<file path="src/rtl/eth_tx_arb_pkg.sv">
// Shared types for the TX arbiter: FSM state and the header sideband bundle
// forwarded alongside each frame.
package eth_tx_arb_pkg;

  typedef enum logic {
    ARB_IDLE = 1'b0,
    ARB_BUSY = 1'b1
  } arb_state_t;

  localparam int HDR_FIELD_WIDTH = 16;

  typedef struct packed {
    logic [HDR_FIELD_WIDTH-1:0] udp_length;
    logic [HDR_FIELD_WIDTH-1:0] udp_checksum;
    logic [HDR_FIELD_WIDTH-1:0] ip_length;
    logic [HDR_FIELD_WIDTH-1:0] ip_checksum;
  } hdr_fields_t;

endpackage

</file>
<file path="src/rtl/rr_arbiter.sv">
// Combinational round-robin picker with optional strict priority for index 0.
// The scan starts one past last_grant and wraps modulo NUM_SRC.
module rr_arbiter #(
  parameter int NUM_SRC = 3,
  localparam int IDX_W = $clog2(NUM_SRC)
) (
  input  logic [NUM_SRC-1:0] request,
  input  logic [IDX_W-1:0]   last_grant,
  input  logic               priority_en,
  output logic [IDX_W-1:0]   grant,
  output logic               any_req
);

  logic [IDX_W-1:0]   cand_idx [NUM_SRC];
  logic [NUM_SRC-1:0] cand_req;

  // One extra bit of headroom keeps last_grant + offset from overflowing before the wrap.
  for (genvar gi = 0; gi < NUM_SRC; gi++) begin : g_cand
    logic [IDX_W:0] sum;
    assign sum = {1'b0, last_grant} + (IDX_W+1)'(gi + 1);
    assign cand_idx[gi] = (sum >= (IDX_W+1)'(NUM_SRC)) ?
                          IDX_W'(sum - (IDX_W+1)'(NUM_SRC)) : sum[IDX_W-1:0];
    assign cand_req[gi] = request[cand_idx[gi]];
  end

  always_comb begin
    grant   = '0;
    any_req = |request;
    for (int i = NUM_SRC - 1; i >= 0; i--) begin
      if (cand_req[i]) grant = cand_idx[i];
    end
    if (priority_en && request[0]) grant = '0;
  end

endmodule

</file>
<file path="src/rtl/eth_tx_arbiter.sv">
// Packet-granular arbiter in front of the TX FIFO: one source owns the
// stream and header sideband from grant until its tlast beat is accepted.
module eth_tx_arbiter
  import eth_tx_arb_pkg::*;
#(
  parameter int NUM_SRC       = 3,
  parameter int DATA_WIDTH    = 8,
  parameter int SRC0_PRIORITY = 0,
  parameter int CNT_WIDTH     = 16,
  localparam int IDX_W = $clog2(NUM_SRC)
) (
  input  logic                          i_clk,
  input  logic                          i_reset,
  input  logic [NUM_SRC*DATA_WIDTH-1:0] s_axis_tdata,
  input  logic [NUM_SRC-1:0]            s_axis_tvalid,
  input  logic [NUM_SRC-1:0]            s_axis_tlast,
  output logic [NUM_SRC-1:0]            s_axis_trdy,
  input  logic [NUM_SRC-1:0]            s_hdr_tvalid,
  input  logic [NUM_SRC*16-1:0]         s_udp_hdr_length,
  input  logic [NUM_SRC*16-1:0]         s_udp_hdr_checksum,
  input  logic [NUM_SRC*16-1:0]         s_ip_hdr_length,
  input  logic [NUM_SRC*16-1:0]         s_ip_hdr_checksum,
  output logic [DATA_WIDTH-1:0]         m_axis_tdata,
  output logic                          m_axis_tvalid,
  output logic                          m_axis_tlast,
  input  logic                          m_axis_trdy,
  output logic                          m_hdr_tvalid,
  output logic [15:0]                   m_udp_hdr_length,
  output logic [15:0]                   m_udp_hdr_checksum,
  output logic [15:0]                   m_ip_hdr_length,
  output logic [15:0]                   m_ip_hdr_checksum,
  output logic                          o_busy,
  output logic [IDX_W-1:0]              o_grant,
  output logic [CNT_WIDTH-1:0]          o_frame_count
);

  arb_state_t            state_reg;
  logic [IDX_W-1:0]      grant_reg;
  logic [IDX_W-1:0]      last_grant_reg;
  logic [CNT_WIDTH-1:0]  frame_count_reg;
  logic [IDX_W-1:0]      arb_grant;
  logic                  arb_any;
  logic                  busy;
  logic                  eof;
  logic [DATA_WIDTH-1:0] src_data [NUM_SRC];
  hdr_fields_t           src_hdr  [NUM_SRC];
  hdr_fields_t           out_hdr;

  assign busy = (state_reg == ARB_BUSY);

  for (genvar gi = 0; gi < NUM_SRC; gi++) begin : g_src
    assign src_data[gi]    = s_axis_tdata[gi*DATA_WIDTH +: DATA_WIDTH];
    assign src_hdr[gi]     = {s_udp_hdr_length[gi*16 +: 16], s_udp_hdr_checksum[gi*16 +: 16],
                              s_ip_hdr_length[gi*16 +: 16],  s_ip_hdr_checksum[gi*16 +: 16]};
    assign s_axis_trdy[gi] = busy && (grant_reg == IDX_W'(gi)) && m_axis_trdy;
  end

  rr_arbiter #(
    .NUM_SRC (NUM_SRC)
  ) u_rr (
    .request     (s_axis_tvalid),
    .last_grant  (last_grant_reg),
    .priority_en (SRC0_PRIORITY != 0),
    .grant       (arb_grant),
    .any_req     (arb_any)
  );

  // Pure pass-through while busy so the granted source sees FIFO backpressure directly.
  always_comb begin
    m_axis_tdata  = '0;
    m_axis_tvalid = 1'b0;
    m_axis_tlast  = 1'b0;
    m_hdr_tvalid  = 1'b0;
    out_hdr       = '0;
    if (busy) begin
      m_axis_tdata  = src_data[grant_reg];
      m_axis_tvalid = s_axis_tvalid[grant_reg];
      m_axis_tlast  = s_axis_tlast[grant_reg];
      m_hdr_tvalid  = s_hdr_tvalid[grant_reg];
      out_hdr       = src_hdr[grant_reg];
    end
  end

  assign eof                = m_axis_tvalid && m_axis_trdy && m_axis_tlast;
  assign m_udp_hdr_length   = out_hdr.udp_length;
  assign m_udp_hdr_checksum = out_hdr.udp_checksum;
  assign m_ip_hdr_length    = out_hdr.ip_length;
  assign m_ip_hdr_checksum  = out_hdr.ip_checksum;

  // last_grant resets to the top index so source 0 wins the first round.
  always_ff @(posedge i_clk) begin
    if (i_reset) begin
      state_reg       <= ARB_IDLE;
      grant_reg       <= '0;
      last_grant_reg  <= IDX_W'(NUM_SRC - 1);
      frame_count_reg <= '0;
    end else begin
      case (state_reg)
        ARB_IDLE: begin
          if (arb_any) begin
            grant_reg <= arb_grant;
            state_reg <= ARB_BUSY;
          end
        end
        ARB_BUSY: begin
          if (eof) begin
            state_reg       <= ARB_IDLE;
            last_grant_reg  <= grant_reg;
            frame_count_reg <= frame_count_reg + CNT_WIDTH'(1);
          end
        end
        default: state_reg <= ARB_IDLE;
      endcase
    end
  end

  assign o_busy        = busy;
  assign o_grant       = grant_reg;
  assign o_frame_count = frame_count_reg;

endmodule

</file>
<file path="config.mk">
export PLATFORM = asap7
export DESIGN_NAME = eth_tx_arbiter
export DESIGN_NICKNAME = d
export VERILOG_FILES = /design/src/rtl/eth_tx_arb_pkg.sv /design/src/rtl/rr_arbiter.sv /design/src/rtl/eth_tx_arbiter.sv
export SDC_FILE = /design/constraint.sdc
export NUM_CORES = 1
export LEC_CHECK = 0
export ABC_AREA = 1
export BUFFER_PORTS_ARGS = -buffer_cell BUFx2_ASAP7_75t_R
export CORE_MARGIN = 1.2
export CORE_UTILIZATION = 30
export CORNER = WC
export CTS_BUF_LIST = BUFx16f_ASAP7_75t_R
export DETAILED_ROUTE_END_ITERATION = 8
export PLACE_DENSITY_LB_ADDON = 0.25
export SYNTH_ARGS = -nofsm -noshare
export SYNTH_HDL_FRONTEND = slang
export SYNTH_HIERARCHICAL = 1
export SYNTH_MINIMUM_KEEP_SIZE = 0
export SYNTH_SLANG_ARGS = --single-unit
</file>
<file path="constraint.sdc">
# times in ps, capacitances in fF
create_clock -name i_clk -period 592 [get_ports i_clk]
set_clock_uncertainty 20 [all_clocks]
set_input_delay 177.6 -clock i_clk [delete_from_list [all_inputs] [get_ports i_clk]]
set_output_delay 177.6 -clock i_clk [all_outputs]
set_load 10 [all_outputs]
</file>
<file path="asap7_excerpts/config.mk">
# From asap7/config.mk (excerpt)
# A value set with ?= is a default, which the design's own settings replace.
export DONT_USE_CELLS          = *x1p*_ASAP7* *xp*_ASAP7*
export DONT_USE_CELLS          += SDF* ICG*
export PLACE_DENSITY ?= 0.60
export MIN_ROUTING_LAYER       ?= M2
export MIN_CLK_ROUTING_LAYER   ?= M4
export MAX_ROUTING_LAYER       ?= M7
</file>
<file path="asap7_excerpts/tech.lef">
# From asap7/lef/asap7_tech_1x_201209.lef (excerpt)
LAYER M1
  TYPE ROUTING ;
  DIRECTION VERTICAL ;
  PITCH 0.036 ;
  WIDTH 0.018 ;
END M1
LAYER M2
  TYPE ROUTING ;
  DIRECTION HORIZONTAL ;
  WIDTH 0.018 ;
  PITCH 0.045 0.036 ;
END M2
LAYER M3
  TYPE ROUTING ;
  DIRECTION VERTICAL ;
  PITCH 0.036 ;
  WIDTH 0.018 ;
END M3
LAYER M4
  TYPE ROUTING ;
  DIRECTION HORIZONTAL ;
  PITCH 0.048 ;
  WIDTH 0.024 ;
END M4
LAYER M5
  TYPE ROUTING ;
  DIRECTION VERTICAL ;
  PITCH 0.048 ;
  WIDTH 0.024 ;
END M5
LAYER M6
  TYPE ROUTING ;
  DIRECTION HORIZONTAL ;
  PITCH 0.064 ;
  WIDTH 0.032 ;
END M6
LAYER M7
  TYPE ROUTING ;
  DIRECTION VERTICAL ;
  PITCH 0.064 ;
  WIDTH 0.032 ;
  TYPE ROUTING ;
  DIRECTION VERTICAL ;
END M7
# From asap7/lef/asap7sc7p5t_28_R_1x_220121a.lef (excerpt)
SITE asap7sc7p5t
  CLASS CORE ;
  SIZE 0.054 BY 0.270 ;
END asap7sc7p5t
</file>
<file path="asap7_excerpts/setRC.tcl">
# From asap7/setRC.tcl (excerpt)
# kohm/um and fF/um, for estimates until the routed wires are extracted.
set_layer_rc -layer M2 -resistance 4.62311E-02 -capacitance 1.84542E-01
set_layer_rc -layer M3 -resistance 3.63251E-02 -capacitance 1.53955E-01
set_layer_rc -layer M4 -resistance 2.03083E-02 -capacitance 1.89434E-01
set_layer_rc -layer M5 -resistance 1.93005E-02 -capacitance 1.71593E-01
set_layer_rc -layer M6 -resistance 1.18619E-02 -capacitance 1.76146E-01
set_layer_rc -layer M7 -resistance 1.25311E-02 -capacitance 1.47030E-01
set_wire_rc -signal -resistance 3.23151E-02 -capacitance 1.73323E-01
set_wire_rc -clock -resistance 5.13971E-02 -capacitance 1.44549E-01
</file>
<file path="asap7_excerpts/cells.lib">
/* Excerpt of the cell library that the flow read, with its values unchanged. It holds, for a
   selection of cell families, the type with the most instances after synthesis of run 1. Some cells
   of the worst setup path after layout of run 1 are included. Delay tables are given for some arcs
   of that path, cut to the rows and columns near its slews and loads. Where several tables fit an
   arc's edges, the slowest sets its delay; tables that set no delay on this path are left out.
   Further tables are examples, with their first few index points only. Units and nominal
   conditions, the same in each file, are given once. Everything else is left out. */
/* asap7/lib/NLDM/asap7sc7p5t_AO_RVT_SS_nldm_211120.lib.gz */
library (asap7sc7p5t_AO_RVT_SS_nldm_211120) {
  delay_model : table_lookup;
  capacitive_load_unit (1,ff);
  leakage_power_unit : "1pW";
  time_unit : "1ps";
  voltage_unit : "1V";
  nom_temperature : 100;
  nom_voltage : 0.63;
  operating_conditions (PVT_0P63V_100C) {
    process : 1;
    temperature : 100;
    voltage : 0.63;
  }
  lu_table_template (delay_template_7x7_x1) {
    variable_1 : input_net_transition;
    variable_2 : total_output_net_capacitance;
  }
  power_lut_template (power_template_7x7_x1) {
    variable_1 : input_transition_time;
    variable_2 : total_output_net_capacitance;
  }
  cell (AO22x1_ASAP7_75t_R) {
    area : 0.13122;
    leakage_power () {
      value : 1510.12;
    }
    pin (Y) {
      direction : output;
      function : "(A1 * A2) + (B1 * B2)";
      timing () {
        related_pin : "B1";
        timing_sense : positive_unate;
        timing_type : combinational;
        when : "(!A1 * A2 * B2)";
        cell_fall (delay_template_7x7_x1) {
          index_1 ("10, 20, 40");
          index_2 ("0.72, 1.44");
          values ( \
            "38.6059, 43.6592", \
            "41.4585, 46.5315", \
            "47.8539, 52.953" \
          );
        }
      }
      internal_power () {
        related_pin : "B2";
        when : "(!A1 * !A2 * B1)";
        rise_power (power_template_7x7_x1) {
          index_1 ("5, 10");
          index_2 ("0.72, 1.44, 2.88");
          values ( \
            "0.0840457, 0.0871808, 0.0898947", \
            "0.0824583, 0.0854014, 0.0881593" \
          );
        }
      }
    }
    pin (A1) {
      direction : input;
      capacitance : 0.347415;
      rise_capacitance : 0.347415;
      fall_capacitance : 0.346017;
    }
    pin (A2) {
      direction : input;
      capacitance : 0.380679;
      rise_capacitance : 0.378304;
      fall_capacitance : 0.380679;
    }
    pin (B1) {
      direction : input;
      capacitance : 0.36981;
      rise_capacitance : 0.36981;
      fall_capacitance : 0.365026;
    }
    pin (B2) {
      direction : input;
      capacitance : 0.395381;
      rise_capacitance : 0.395381;
      fall_capacitance : 0.395198;
    }
  }
}
/* asap7/lib/NLDM/asap7sc7p5t_INVBUF_RVT_SS_nldm_220122.lib.gz */
library (asap7sc7p5t_INVBUF_RVT_SS_nldm_211120) {
  lu_table_template (delay_template_7x7_x1) {
    variable_1 : input_net_transition;
    variable_2 : total_output_net_capacitance;
  }
  cell (BUFx6f_ASAP7_75t_R) {
    area : 0.1458;
    pin (Y) {
      direction : output;
      function : "A";
      timing () {
        related_pin : "A";
        timing_sense : positive_unate;
        timing_type : combinational;
        cell_fall (delay_template_7x7_x1) {
          index_1 ("10, 20");
          index_2 ("2.88, 5.76, 11.52");
          values ( \
            "25.3251, 28.6431, 34.2268", \
            "28.8082, 32.1925, 37.8381" \
          );
        }
      }
    }
    pin (A) {
      direction : input;
      capacitance : 1.11924;
      rise_capacitance : 1.11924;
      fall_capacitance : 1.11802;
    }
  }
  cell (INVx4_ASAP7_75t_R) {
    area : 0.08748;
    pin (Y) {
      direction : output;
      function : "!A";
      timing () {
        related_pin : "A";
        timing_sense : negative_unate;
        timing_type : combinational;
        cell_rise (delay_template_7x7_x1) {
          index_1 ("5, 10, 20");
          index_2 ("2.88, 5.76, 11.52");
          values ( \
            "9.30112, 14.0842, 23.317", \
            "11.1185, 15.8046, 25.1258", \
            "14.5135, 19.4828, 28.7898" \
          );
        }
      }
    }
    pin (A) {
      direction : input;
      capacitance : 2.17094;
      rise_capacitance : 2.17094;
      fall_capacitance : 2.16903;
    }
  }
}
/* asap7/lib/NLDM/asap7sc7p5t_SEQ_RVT_SS_nldm_220123.lib */
library (asap7sc7p5t_SEQ_RVT_SS_nldm_220123) {
  lu_table_template (delay_template_7x7) {
    variable_1 : input_net_transition;
    variable_2 : total_output_net_capacitance;
  }
  cell (DFFHQNx1_ASAP7_75t_R) {
    area : 0.2916;
    pin (QN) {
      direction : output;
      function : "IQN";
      timing () {
        related_pin : "CLK";
        timing_sense : non_unate;
        timing_type : rising_edge;
        cell_fall (delay_template_7x7) {
          index_1 ("10, 20, 40");
          index_2 ("0.72, 1.44, 2.88, 5.76");
          values ( \
            "70.7562, 79.0601, 92.1511, 111.196", \
            "74.375, 82.6789, 95.7604, 114.813", \
            "81.2066, 89.5065, 102.591, 121.647" \
          );
        }
      }
    }
    pin (CLK) {
      direction : input;
      capacitance : 0.446638;
      rise_capacitance : 0.446567;
      fall_capacitance : 0.446638;
    }
    pin (D) {
      direction : input;
      capacitance : 0.524726;
      rise_capacitance : 0.524726;
      fall_capacitance : 0.518657;
    }
    ff (IQN,IQNN) {
      clocked_on : "CLK";
      next_state : "!D";
    }
  }
}
/* asap7/lib/NLDM/asap7sc7p5t_SIMPLE_RVT_SS_nldm_211120.lib.gz */
library (asap7sc7p5t_SIMPLE_RVT_SS_nldm_211120) {
  lu_table_template (delay_template_7x7_x1) {
    variable_1 : input_net_transition;
    variable_2 : total_output_net_capacitance;
  }
  power_lut_template (power_template_7x7_x1) {
    variable_1 : input_transition_time;
    variable_2 : total_output_net_capacitance;
  }
  cell (AND2x2_ASAP7_75t_R) {
    area : 0.08748;
    leakage_power () {
      value : 2258.46;
    }
    pin (Y) {
      direction : output;
      function : "(A * B)";
      timing () {
        related_pin : "B";
        timing_sense : positive_unate;
        timing_type : combinational;
        cell_fall (delay_template_7x7_x1) {
          index_1 ("5, 10, 20");
          index_2 ("1.44, 2.88");
          values ( \
            "28.4799, 33.1928", \
            "30.1334, 34.8366", \
            "33.7086, 38.4094" \
          );
        }
      }
      internal_power () {
        related_pin : "B";
        rise_power (power_template_7x7_x1) {
          index_1 ("5, 10, 20");
          index_2 ("1.44, 2.88, 5.76");
          values ( \
            "0.138848, 0.144898, 0.150271", \
            "0.13715, 0.142799, 0.148319", \
            "0.133599, 0.138831, 0.144043" \
          );
        }
      }
    }
    pin (A) {
      direction : input;
      capacitance : 0.447496;
      rise_capacitance : 0.447496;
      fall_capacitance : 0.437154;
    }
    pin (B) {
      direction : input;
      capacitance : 0.490388;
      rise_capacitance : 0.489888;
      fall_capacitance : 0.490388;
    }
  }
  cell (NAND2x1_ASAP7_75t_R) {
    area : 0.08748;
    leakage_power () {
      value : 1019.9;
    }
    pin (Y) {
      direction : output;
      function : "(!A) + (!B)";
    }
    pin (A) {
      direction : input;
      capacitance : 0.924899;
      rise_capacitance : 0.924899;
      fall_capacitance : 0.89242;
    }
    pin (B) {
      direction : input;
      capacitance : 0.924444;
      rise_capacitance : 0.924352;
      fall_capacitance : 0.924444;
    }
  }
  cell (NOR2x1_ASAP7_75t_R) {
    area : 0.08748;
    leakage_power () {
      value : 1352.53;
    }
    pin (Y) {
      direction : output;
      function : "(!A * !B)";
    }
    pin (A) {
      direction : input;
      capacitance : 0.940205;
      rise_capacitance : 0.913092;
      fall_capacitance : 0.940205;
    }
    pin (B) {
      direction : input;
      capacitance : 0.955654;
      rise_capacitance : 0.955654;
      fall_capacitance : 0.953931;
    }
  }
  cell (NOR2x2_ASAP7_75t_R) {
    area : 0.1458;
    pin (Y) {
      direction : output;
      function : "(!A * !B)";
      timing () {
        related_pin : "B";
        timing_sense : negative_unate;
        timing_type : combinational;
        cell_fall (delay_template_7x7_x1) {
          index_1 ("10, 20, 40");
          index_2 ("5.76, 11.52");
          values ( \
            "22.9417, 36.9486", \
            "26.5561, 40.7421", \
            "34.0992, 48.1849" \
          );
        }
      }
    }
    pin (A) {
      direction : input;
      capacitance : 1.81013;
      rise_capacitance : 1.75854;
      fall_capacitance : 1.81013;
    }
    pin (B) {
      direction : input;
      capacitance : 1.92722;
      rise_capacitance : 1.92722;
      fall_capacitance : 1.9247;
    }
  }
}
</file>
---- Yosys cells after proc, flatten, opt, wreduce, memory -nomap -nowiden ----
Cells that the tools add are included.
storage, ports and cells
  register bits after elaboration ......... 21
  bits in latches ......................... 0
  memory bits (writable) .................. 0
  ROM bits ................................ 0
  output and inout port bits .............. 97
  memories ................................ 0
cells by class
  add/sub/neg operators ................... 7
  multipliers ............................. 0
  divide/modulo/power cells ............... 0
  magnitude comparators ................... 8
  eq/ne operators ......................... 2
  shift-type cells ........................ 0
  mux-type cells .......................... 32
  bitwise logic cells ..................... 2
  reductions and logical operators ........ 12
operators with widths
  kind                   count
  $mux 64                3
  $bmux 64 s2            1
  $mux 8                 3
  $add 16x1->16 const B  1
  $bmux 8 s2             1
  $bmux 1 s2             6
  $lt 2x3->1 const B     4
  $mux 2                 6
  $mux 1                 11
  $ge 3x2->1 const B     3
  $logic_and 1x1->1      8
  $add 2x2->3 const B    2
  $sub 2x2->2 const B    3
  $reduce_and 2->1       2
  $add 2x1->3 const B    1
  $ge 3x3->1 const B     1
  $not 2->3              1
  $reduce_or 3->1        1
  $eq 2x1->1 const B     1
  $eq 2x2->1 const B     1
  $logic_not 2->1        1
  $pmux 1 s2             1
  $not 1->1              1

---- Depth between registers and ports, before layout ----
Gate-level depths: netlist of run 1.
  depth in word-level cells ............... 8
  depth in mapped cells ................... 10

---- Cells and area by module ----
Netlist of run 1, hierarchy kept.
by module, submodules not included
  module          instances  cells each  area an instance (um2)
  eth_tx_arbiter  1          451         48.391
  rr_arbiter      1          21          2.100

---- Worst setup path after synthesis of run 1 ----
No wires, ideal clock.
  path type ............................... flip-flop to output port
  start point ............................. register grant_reg[0] (netlist: o_grant[0])
  end point ............................... output m_ip_hdr_length[11]
  data arrival time ....................... 390.6 ps
  path slack .............................. 3.8 ps
  cell stages (with the launch flop) ...... 9
  buffers on the path ..................... 3
  cell sequence ........................... DFFHQNx1 > BUFx6f > INVx3 > NOR2x1 > BUFx2 > BUFx3 > AO22x1 > AO21x1 > AND2x2
between the ends
  word-level cells in the longest chain between the ends .. 5
RTL lines
  what                                        RTL line               RTL
  from (decl)                                 eth_tx_arbiter.sv:38   logic [IDX_W-1:0] grant_reg;
  from (signal assigned)                      eth_tx_arbiter.sv:101  grant_reg <= arb_grant;
  $not 2->3 (implied by the code)             eth_tx_arbiter.sv:80   out_hdr = src_hdr[grant_reg];
  $bmux 64 s2                                 eth_tx_arbiter.sv:80
  $mux 64 (implied by the code) (2 in a row)  eth_tx_arbiter.sv:80
  $mux 64                                     eth_tx_arbiter.sv:75   if (busy) begin
  to (decl)                                   eth_tx_arbiter.sv:30   output logic [15:0] m_ip_hdr_length,
Every way passes these cells. The select of a mux whose other input is x is not followed.

---- Worst setup path in the final report of run 1 ----
  start point ............................. register grant_reg[1] (netlist: o_grant[1])
  end point ............................... output m_udp_hdr_length[12]
between the ends
  word-level cells in the longest chain between the ends .. 5
RTL lines
  what                                        RTL line              RTL
  $not 2->3 (implied by the code)             eth_tx_arbiter.sv:80
  $bmux 64 s2                                 eth_tx_arbiter.sv:80
  $mux 64 (implied by the code) (2 in a row)  eth_tx_arbiter.sv:80
  $mux 64                                     eth_tx_arbiter.sv:75
  to (decl)                                   eth_tx_arbiter.sv:28  output logic [15:0] m_udp_hdr_length,
Every way passes these cells. The select of a mux whose other input is x is not followed.

---- Use of the excerpt's cells after synthesis of run 1 ----
cells by type
  cell                           count  total area (um2)
  AND2x2                         81     7.086
  AO22x1                         68     8.923
  NAND2x1                        36     3.149
  NOR2x1                         34     2.974
  DFFHQNx1                       21     6.124
  BUFx6f                         1      0.146
  INVx4                          1      0.087
  types not in the excerpt (22)  230    22.001
  total                          472    50.491

---- Slew, load and delay along the final worst setup path of run 1 ----
Extracted parasitics: loads include the wires, and delays are computed at the effective capacitance, not at the whole load.
launch
  path type ............................... flip-flop to output port
  launch clock arrival .................... 50.9 ps
arc by arc
  cell      arc        edges         wire delay to the input (ps)  input transition (ps)  load (fF)  arc delay (ps)
  DFFHQNx1  CLK to QN  rise to fall  0.0                           15.3                   1.94       85.4
  BUFx3     A to Y     fall to fall  0.1                           46.1                   2.99       42.2
  INVx4     A to Y     fall to rise  0.3                           18.5                   2.65       13.6
  NOR2x2    B to Y     rise to fall  0.2                           14.8                   7.52       28.8
  BUFx3     A to Y     fall to fall  0.4                           47.7                   6.99       50.0
  AO22x1    B1 to Y    fall to fall  1.1                           32.4                   0.68       45.2
  AO21x1    B to Y     fall to fall  0.1                           17.1                   0.69       34.0
  AND2x2    B to Y     fall to fall  0.0                           14.9                   1.17       31.0
  BUFx6f    A to Y     fall to fall  0.1                           15.4                   10.22      34.3
at the end point
  data arrival time ....................... 418.7 ps
  data required time ...................... 394.4 ps
  path slack .............................. -24.3 ps

==> impl_metrics.ini, run 1 <==
[floorplanning]
die_h_um = 15.4
initial_core_util_pct = 30.8
core_area_um2 = 164
fp.dieW_um = 15.4
rows = 47
die-area_um2 = 236
ios = 325

[final_layout]
final_common_cell = BUFx2
fin_area_um2 = 82.8
final_cells = 887
final_cell_mix = BUFx2, AND2x2, AO21x1, AO22x1, BUFx6f
syn2layout_area_growth_pct = 64.0
drive_gt1_share_pct = 60.9
num_antenna_cells = 0
largest_reg_flops = 16
nNetsFinal = 1022

[synth]
avgSynthCellArea_um2 = 0.107
syn_nets = 700
synthCells = 472
synth_cell_type_count = 29
yosysWarnings = 33
seq_area_frac_synth_pct = 12.1
synth_area_leaders = AO22x1, AND2x2, DFFHQNx1
yosysTopAreaCellShare_pct = 17.7
synth_top_area_cell = AO22x1
netlist_area_um2 = 50.5
synth-seq-cells = 21

[drt]
drt_wl_total_mm = 2.12
wl_per_cell_um = 2.39
dr.first_iter.drc_count = 104
first_pass_iters = 3
ant_nets = 0
wl_m4_um = 353
drt-m2-wl_um = 637
drc_errors = 0
via_per_inst = 6.51
wl_m3_um = 908
vias = 5773

[setup_path]
crit_path_end_kind = output pin
cpMostUsedCell = BUFx3
max_stage_delay_ps = 85
crit_buf_inv = 4
crit_chain = BUFx3 > INVx4 > NOR2x2 > BUFx3 > AO22x1 > AO21x1 > AND2x2 > BUFx6f
startpoint_type = flip-flop
cp.required_ps = 394
cp.arrival_ps = 419
crit_fanout = 11
cp_top_family = buffers and inverters
slowest_stage = DFFHQNx1
path_class = flip-flop to output pin

[sta]
finalSetupViolCount = 73
timing.fmax_mhz = 1620
setup_ws_ps = -24.3
min_period_over_period_pct = 104
worstMarginPinSlew_ps = 151
fin_crit_ps = 616
rsz0062_at_grt = true
maxSlewHeadroom_pct = 52.8
tns_ps = -1153
hold_violations = 0
finalMaxSlewViolations = 0

[global_routing]
grt_max_degree = 49
grt_pass1_vias = 5563
grt_usage_pct = 9.93
grt_pass1_wl_mm = 2.96
grt_overflow = 0

[cts]
clockBufferDepth = 2
clock_sinks = 21
cts.reportedPaths.clkPinSlew_ps = 15
htree_levels = 1
insertion_delay_ps = 51
root_buffer = BUFx16f
ctsHoldBuffers = 0
numCtsBuffers = 3
cts_tree = built

[run_status]
violations = setup timing
outcome = complete, but fails checks

[placement]
dpl_cell_area_um2 = 75.3
portBuffers = 324
dp.cells = 871
gp_congestion = 0.592
dpl.hpwl_mm = 1.73

[pwr]
leakage_nw = 1200
power.density_mw_per_mm2 = 2910
ir_drop_v = 0.00111

[hold_path]
hold_class = flip-flop to flip-flop

[run]
cap_violations = 0
-- metal layers --
metal	share of wire [%]	vias to the layer above	global-route usage, %
M1	-	2258	-
M2	30	2832	19.3
M3	43	505	19.3
M4	17	178	4.90
M5	10	0	5.13
M6	0	0	0
M7	0	-	0
-- synth_stat cells --
| cell type | count |
|---|---|
| AND2x2 | 81 |
| AO21x1 | 68 |
| AO22x1 | 68 |
| NAND2x1 | 36 |
| NOR2x1 | 34 |
| BUFx2 | 33 |
| AOI21x1 | 28 |
| INVx1 | 28 |
| DFFHQNx1 | 21 |
| OAI21x1 | 14 |
| NAND2x2 | 13 |
| XOR2x2 | 7 |
| AND3x1 | 5 |
| AO221x1 | 5 |
| BUFx3 | 5 |
| INVx2 | 5 |
| INVx3 | 3 |
| AND3x4 | 2 |
| BUFx12f | 2 |
| NOR3x1 | 2 |
| OA211x2 | 2 |
| OA21x2 | 2 |
| OR3x1 | 2 |
| AND2x4 | 1 |
| AOI211x1 | 1 |
| BUFx6f | 1 |
| INVx4 | 1 |
| NAND3x1 | 1 |
| TIELOx1 | 1 |
-- kinds of logic (layout without fill, tap and decap cells) --
logic type | after synthesis | after routing | share of synthesized area, %
buf+inv | 78 | 399 | 10.6
compound gates | 188 | 188 | 41.8
flops | 21 | 21 | 12.1
xor+xnor | 7 | 7 | 2.22
simple gates | 177 | 177 | 33.2
other cells | 1 | 1 | 0.0866
-- worst reg2reg max path: stages, from the launching register on --
cell and delay, ps:
DFFHQNx1 79, BUFx3 41, BUFx2 54, NAND2x2 38
INVx2 15, OAI21x1 19, AOI21x1 29, NAND2x2 25
BUFx5 67, NAND2x1 37, AOI21x1 21
-- what timing repair did --
action | 4_1_cts | 5_1_grt
cloned | 3 | 2
resized for setup | 200 | 23
setup buffers | 7 | 0
endpoints found under the setup margin | 74 | 75
pin swaps | 1 | 0
-- final cells by class --
class	instances	area, um^2
clock buffer	3	0.962
clock inverter	1	0.0437
fill	859	80.9
inverter	37	1.84
multi-input combinational	372	39.1
sequential	21	6.12
tap	94	2.74
tie	1	0.0437
timing repair buffer	358	31.9
-- path summary, 6_finish.rpt --
check,from,endpoint,slack [ps],cells after the start
hold / removal,last_grant_reg[1]$_SDFFE_PP1P_,last_grant_reg[1]$_SDFFE_PP1P_,57,1
hold reg to reg,last_grant_reg[1]$_SDFFE_PP1P_,last_grant_reg[1]$_SDFFE_PP1P_,57,1
setup reg to reg,o_grant[0]$_SDFFE_PP0P_,o_frame_count[13]$_SDFFE_PP0P_,121,10
setup / recovery,o_grant[1]$_SDFFE_PP0P_,m_udp_hdr_length[12],-24,8
-- power breakdown --
part / internal [W] / switching (W) / leakage, nW
clock network: 0.0000277 / 0.0000127 / 21.6
registers: 0.0000339 / 0.000000445 / 54.5
logic: 0.0000769 / 0.0000878 / 1120
total: 0.000139 / 0.000101 / 1200
-- stage by stage --
stage / util, % / setup WS [ps] / hold slack [ps] / total power [W]
floorplan: - / 3.79 / 54.3 / 0.000143
global placement: 46.0 / 17.5 / 57.6 / 0.000179
detailed placement: 46.0 / 5.61 / 57.2 / 0.000180
CTS: 50.1 / -18.1 / 57.7 / 0.000238
global route: 50.6 / -37.7 / 60.1 / 0.000247
finish: 50.6 / -24.3 / 56.9 / 0.000241
Note: power is estimated with default switching activity, not from simulation.
==> run 2: changes to the inputs <==
--- a/config.mk
+++ b/config.mk
@@ -7,11 +7,13 @@
 export LEC_CHECK = 0
 export ABC_AREA = 1
 export BUFFER_PORTS_ARGS = -buffer_cell BUFx2_ASAP7_75t_R
+export CAP_MARGIN = 20
 export CORE_MARGIN = 1.2
-export CORE_UTILIZATION = 30
+export CORE_UTILIZATION = 39
 export CORNER = WC
 export CTS_BUF_LIST = BUFx16f_ASAP7_75t_R
 export DETAILED_ROUTE_END_ITERATION = 8
+export HOLD_SLACK_MARGIN = 12.0
 export PLACE_DENSITY_LB_ADDON = 0.25
 export SYNTH_ARGS = -nofsm -noshare
 export SYNTH_HDL_FRONTEND = slang
==> impl_metrics.ini, run 2 (synthesized netlist as in run 1, its figures left out) <==
[placement]
dpl.hpwl_mm = 1.70
place_ws_ps = 8.99
gp_congestion = 0.605
portBuffers = 324

[cts]
htree_levels = 1
insertion_delay_ps = 51
root_buffer = BUFx16f
clockBufferDepth = 2
clock_sinks = 21
cts.reportedPaths.clkPinSlew_ps = 15
cts_tree = built
numCtsBuffers = 3
ctsHoldBuffers = 0

[sta]
min_period_over_period_pct = 104
finalMaxSlewViolations = 0
worstMarginPinSlew_ps = 150
timing.fmax_mhz = 1620
tns_ps = -1239
setup_ws_ps = -26.2
fin_crit_ps = 618
maxSlewHeadroom_pct = 53.3
rsz0062_at_grt = true
hold_violations = 0
finalSetupViolCount = 68

[setup_path]
crit_fanout = 8
cp.required_ps = 394
cp.arrival_ps = 421
startpoint_type = flip-flop
crit_path_end_kind = output pin
path_class = flip-flop to output pin

[final_layout]
fill_cells = 607
final_cell_mix = BUFx2, BUFx6f, AND2x2, AO21x1, AO22x2
drive_gt1_share_pct = 66.6
num_antenna_cells = 0
syn2layout_area_growth_pct = 74.7
final_common_cell = BUFx2
nNetsFinal = 1049
largest_reg_flops = 16

[drt]
first_pass_iters = 4
dr.first_iter.drc_count = 77
wl_per_cell_um = 2.55
drt-m2-wl_um = 686
wl_m4_um = 360
vias = 6367
via_per_inst = 7.06
drt_wl_total_mm = 2.30
ant_nets = 0
drc_errors = 0
wl_m3_mm = 1.01

[floorplanning]
die_h_um = 13.8
core_area_um2 = 125
fp.dieW_um = 13.8
initial_core_util_pct = 40.4
ios = 325
rows = 41
die-area_um2 = 190

[global_routing]
grt_pass1_vias = 5867
grt_max_degree = 34
grt_overflow = 0
grt_pass1_wl_mm = 3.23
grt_usage_pct = 13.2

[pwr]
ir_drop_v = 0.00222
power.density_mw_per_mm2 = 2970
leakage_nw = 1380

[run_status]
violations = setup timing
outcome = complete, but fails checks

[hold_path]
hold_class = flip-flop to flip-flop

[run]
cap_violations = 0
-- run 2: repair_timing --
item,4_1_cts,5_1_grt
gates cloned,8,7
setup buffers,16,7
endpoints found under the setup margin,74,78
resized for setup,202,132
pin swaps,2,30
-- run 2: worst max-delay path: stages (launching register included) --
cell and delay, ps:
DFFHQNx1 80, BUFx3 40, INVx4 13, NOR2x2 25
BUFx6f 37, BUFx12f 28, AO22x2 38, AO21x1 37
AND2x2 34, BUFx6f 34
-- run 2: layout make-up --
| cell class | count | area [um^2] | area share, % |
|---|---|---|---|
| inverter | 37 | 1.87 | 2.12 |
| sequential | 21 | 6.12 | 6.94 |
| clock buffer | 3 | 0.962 | 1.09 |
| multi-input combinational | 373 | 39.9 | 45.2 |
| tie | 1 | 0.0437 | 0.0496 |
| timing repair buffer | 384 | 36.9 | 41.8 |
| clock inverter | 1 | 0.0583 | 0.0661 |
| tap | 82 | 2.39 | 2.71 |
-- run 2: final timing paths --
path	start	endpoint	slack, ps	cells after the start
setup / recovery	o_grant[1]$_SDFFE_PP0P_	m_axis_tdata[1]	-26	9
hold / removal	last_grant_reg[1]$_SDFFE_PP1P_	last_grant_reg[1]$_SDFFE_PP1P_	59	1
setup reg to reg	o_grant[0]$_SDFFE_PP0P_	o_frame_count[13]$_SDFFE_PP0P_	122	10
hold reg to reg	last_grant_reg[1]$_SDFFE_PP1P_	last_grant_reg[1]$_SDFFE_PP1P_	59	1
-- run 2: metal layers --
metal | global-route usage (%) | share of wire [%] | vias up
M1 | - | - | 2313
M2 | 26.1 | 30 | 3117
M3 | 25.4 | 44 | 714
M4 | 5.89 | 16 | 223
M5 | 7.64 | 11 | 0
M6 | 0 | 0 | 0
M7 | 0 | 0 | -
-- run 2: where the power goes --
group / internal (W) / leakage, nW / switching, W / total (W)
sequential: 0.0000339 / 54.5 / 0.000000503 / 0.0000345
clock: 0.0000278 / 21.9 / 0.0000130 / 0.0000408
combinational: 0.0000915 / 1300 / 0.0000939 / 0.000187
-- run 2: through the flow --
stage,cell area (um^2),utilization (%),power (W),std cells,hold slack (ps)
final,88.2,70.6,0.000262,902,58.6
after global routing,88.2,70.6,0.000268,902,61.9
after CTS,83.4,66.7,0.000242,890,58.3
after detailed placement,75.5,60.5,0.000181,862,56.5
after global placement,75.5,60.5,0.000180,862,57.6
after floorplan,50.5,-,0.000143,472,54.3
==> run 3: changes to the inputs <==
--- a/config.mk
+++ b/config.mk
@@ -17,6 +17,5 @@
 export PLACE_DENSITY_LB_ADDON = 0.25
 export SYNTH_ARGS = -nofsm -noshare
 export SYNTH_HDL_FRONTEND = slang
-export SYNTH_HIERARCHICAL = 1
-export SYNTH_MINIMUM_KEEP_SIZE = 0
 export SYNTH_SLANG_ARGS = --single-unit
+export TNS_END_PERCENT = 100
==> impl_metrics.ini, run 3 <==
[hold_path]
min_to = last_grant_reg[1]$_SDFFE_PP1P_
holdPathStages = 3
hold_start = last_grant_reg[1]$_SDFFE_PP1P_
hold_class = flip-flop to flip-flop

[sta]
setup_ws_ps = -18.3
maxSlewHeadroom_pct = 45.2
rsz0062_at_grt = true
min_period_over_period_pct = 103
hold_violations = 0
worstMarginPinSlew_ps = 175
fin_crit_ps = 610
finalMaxSlewViolations = 0
finalSetupViolCount = 51
hold_ws_ps = 89.1
timing.fmax_mhz = 1640

[cts]
clock_sinks = 21
root_buffer = BUFx16f
ctsHoldBuffers = 0
clockBufferDepth = 2
insertion_delay_ps = 51
cts_tree = built
cts.reportedPaths.clkPinSlew_ps = 15
htree_levels = 1
numCtsBuffers = 3

[synth]
yosysMostFrequentCell = AND2x2
netlist_area_um2 = 50.3
seq_area_frac_synth_pct = 12.2
synth-seq-cells = 21
yosysWarnings = 1
synth_top_area_cell = AO22x1
synth_flop_cell = DFFHQNx1
synth_cell_type_count = 25
syn_nets = 704
synth_area_leaders = AO22x1, AND2x2, AO21x1
synth_commonest_cells = AND2x2, AO21x1, AO22x1, NAND2x1
avgSynthCellArea_um2 = 0.106
synthCells = 476
async_flop_share_pct = 0
yosysTopAreaCellShare_pct = 18.5

[global_routing]
grt_usage_pct = 13.3
grt_pass1_wl_mm = 3.23
grt_max_degree = 24
grt_pass1_vias = 5751
grt_overflow = 0

[drt]
wl_per_cell_um = 2.61
ant_nets = 0
drt_wl_total_mm = 2.36
drc_errors = 0
wl_m3_mm = 1.05
top_layer = M5
drt-m2-wl_um = 683
dr.first_iter.drc_count = 62
vias = 6416
wl_m4_um = 391
via_per_inst = 7.11
first_pass_iters = 2

[floorplanning]
die_h_um = 13.8
die-area_um2 = 189
ios = 325
initial_core_util_pct = 40.3
core_area_um2 = 125
fp.dieW_um = 13.8
rows = 41

[setup_path]
startpoint_type = flip-flop
cp.arrival_ps = 413
slowest_stage = DFFHQNx1
crit_path_end_kind = output pin
crit_chain = BUFx3 > INVx8 > NOR2x2 > BUFx6f > AO22x1 > AO21x1 > AND2x2 > BUFx6f
crit_fanout = 16
rr_endpoint = o_frame_count[14]$_SDFFE_PP0P_
cp_top_family = buffers and inverters
r2r_start = o_grant[0]$_SDFFE_PP0P_
path_class = flip-flop to output pin
max_stage_delay_ps = 78
reg2regPathDepth = 10
worst-path-stages = 8
r2r_slack_ps = 128
crit_buf_inv = 4
cp.required_ps = 394
cpMostUsedCell = BUFx6f

[pwr]
power.density_mw_per_mm2 = 3010
leakage_nw = 1420
power_w = 0.000270
ir_drop_v = 0.00254

[final_layout]
final_common_cell = BUFx2
num_antenna_cells = 0
largest_reg_flops = 16
nNetsFinal = 1050
fin_util_pct = 71.8
final_cells = 903
final_cell_mix = BUFx2, AO21x1, BUFx6f, AND2x2, NAND2x1
drive_gt1_share_pct = 62.1
syn2layout_area_growth_pct = 78.3

[placement]
gp_congestion = 0.597
dpl.hpwl_mm = 1.81
portBuffers = 324
dp.cells = 877

[run_status]
violations = setup timing
outcome = complete, but fails checks

[run]
cap_violations = 0
run 3: cell count changes after synthesis, moves of 5 or more:
cell / previous run / this run
AO21x1: 68 / 74
BUFx3: 5 / 0
NAND2x1: 36 / 52
NAND2x2: 13 / 2
run 3: per-stage QoR:
step | instance area, um^2 | setup WS [ps] | setup TNS (ps)
2_1_floorplan | 51.5 | 9.59 | 0
3_3_place_gp | 77.4 | 11.8 | 0
3_5_place_dp | 77.4 | 7.64 | 0
4_1_cts | 84.9 | -13.8 | -312
5_1_grt | 89.7 | -28.2 | -915
6_report | 89.7 | -18.3 | -209
run 3: cell families after synthesis:
family	count (synthesis)	share of synthesized area [%]
flip-flops	21	12.2
XOR/XNOR	7	2.23
buffers and inverters	72	9.85
AO/OA/AOI/OAI	194	42.7
AND/OR/NAND/NOR	182	33.0
run 3: layout make-up:
cell class | count | area, um^2
clock inverter | 1 | 0.0437
fill | 569 | 35.2
inverter | 33 | 1.69
multi-input combinational | 383 | 40.9
sequential | 21 | 6.12
clock buffer | 3 | 0.962
tap | 82 | 2.39
timing repair buffer | 380 | 37.6
run 3: worst max path at each step:
| stage | from | to |
|---|---|---|
| finish | o_grant[1]$_SDFFE_PP0P_ | m_ip_hdr_length[7] |
| global placement | o_grant[0]$_SDFFE_PP0P_ | m_udp_hdr_checksum[14] |
| global route | o_grant[1]$_SDFFE_PP0P_ | m_ip_hdr_length[7] |
| CTS | o_grant[1]$_SDFFE_PP0P_ | m_ip_hdr_length[3] |
| floorplan | o_grant[0]$_SDFFE_PP0P_ | m_ip_hdr_checksum[13] |
| detailed placement | o_grant[1]$_SDFFE_PP0P_ | m_axis_tdata[5] |
run 3: power breakdown:
group	switching (W)	internal, W
registers	0.000000465	0.0000340
logic	0.0000973	0.0000967
clock network	0.0000126	0.0000277
total	0.000110	0.000158
run 3: what timing repair did:
| action | 4_1_cts | 5_1_grt |
|---|---|---|
| cloned | 3 | 0 |
| setup endpoints to repair | 77 | 77 |
| setup buffers | 13 | 6 |
| hold endpoints to repair | 0 | 0 |
| pin swaps | 2 | 5 |
| resized for setup | 205 | 92 |
run 3: routing by layer:
metal / track usage [%] / vias to the layer above
M1: - / 2328
M3: 26.1 / 730
M5: 7.19 / 0
M7: 0 / -
M6: 0 / 0
M2: 25.3 / 3144
M4: 6.65 / 214
run 3: tightest hold or removal path, stage by stage (launching register included):
cell      delay (ps)
DFFHQNx1          77
INVx1             21
AOI21x1           17
NAND2x1           12
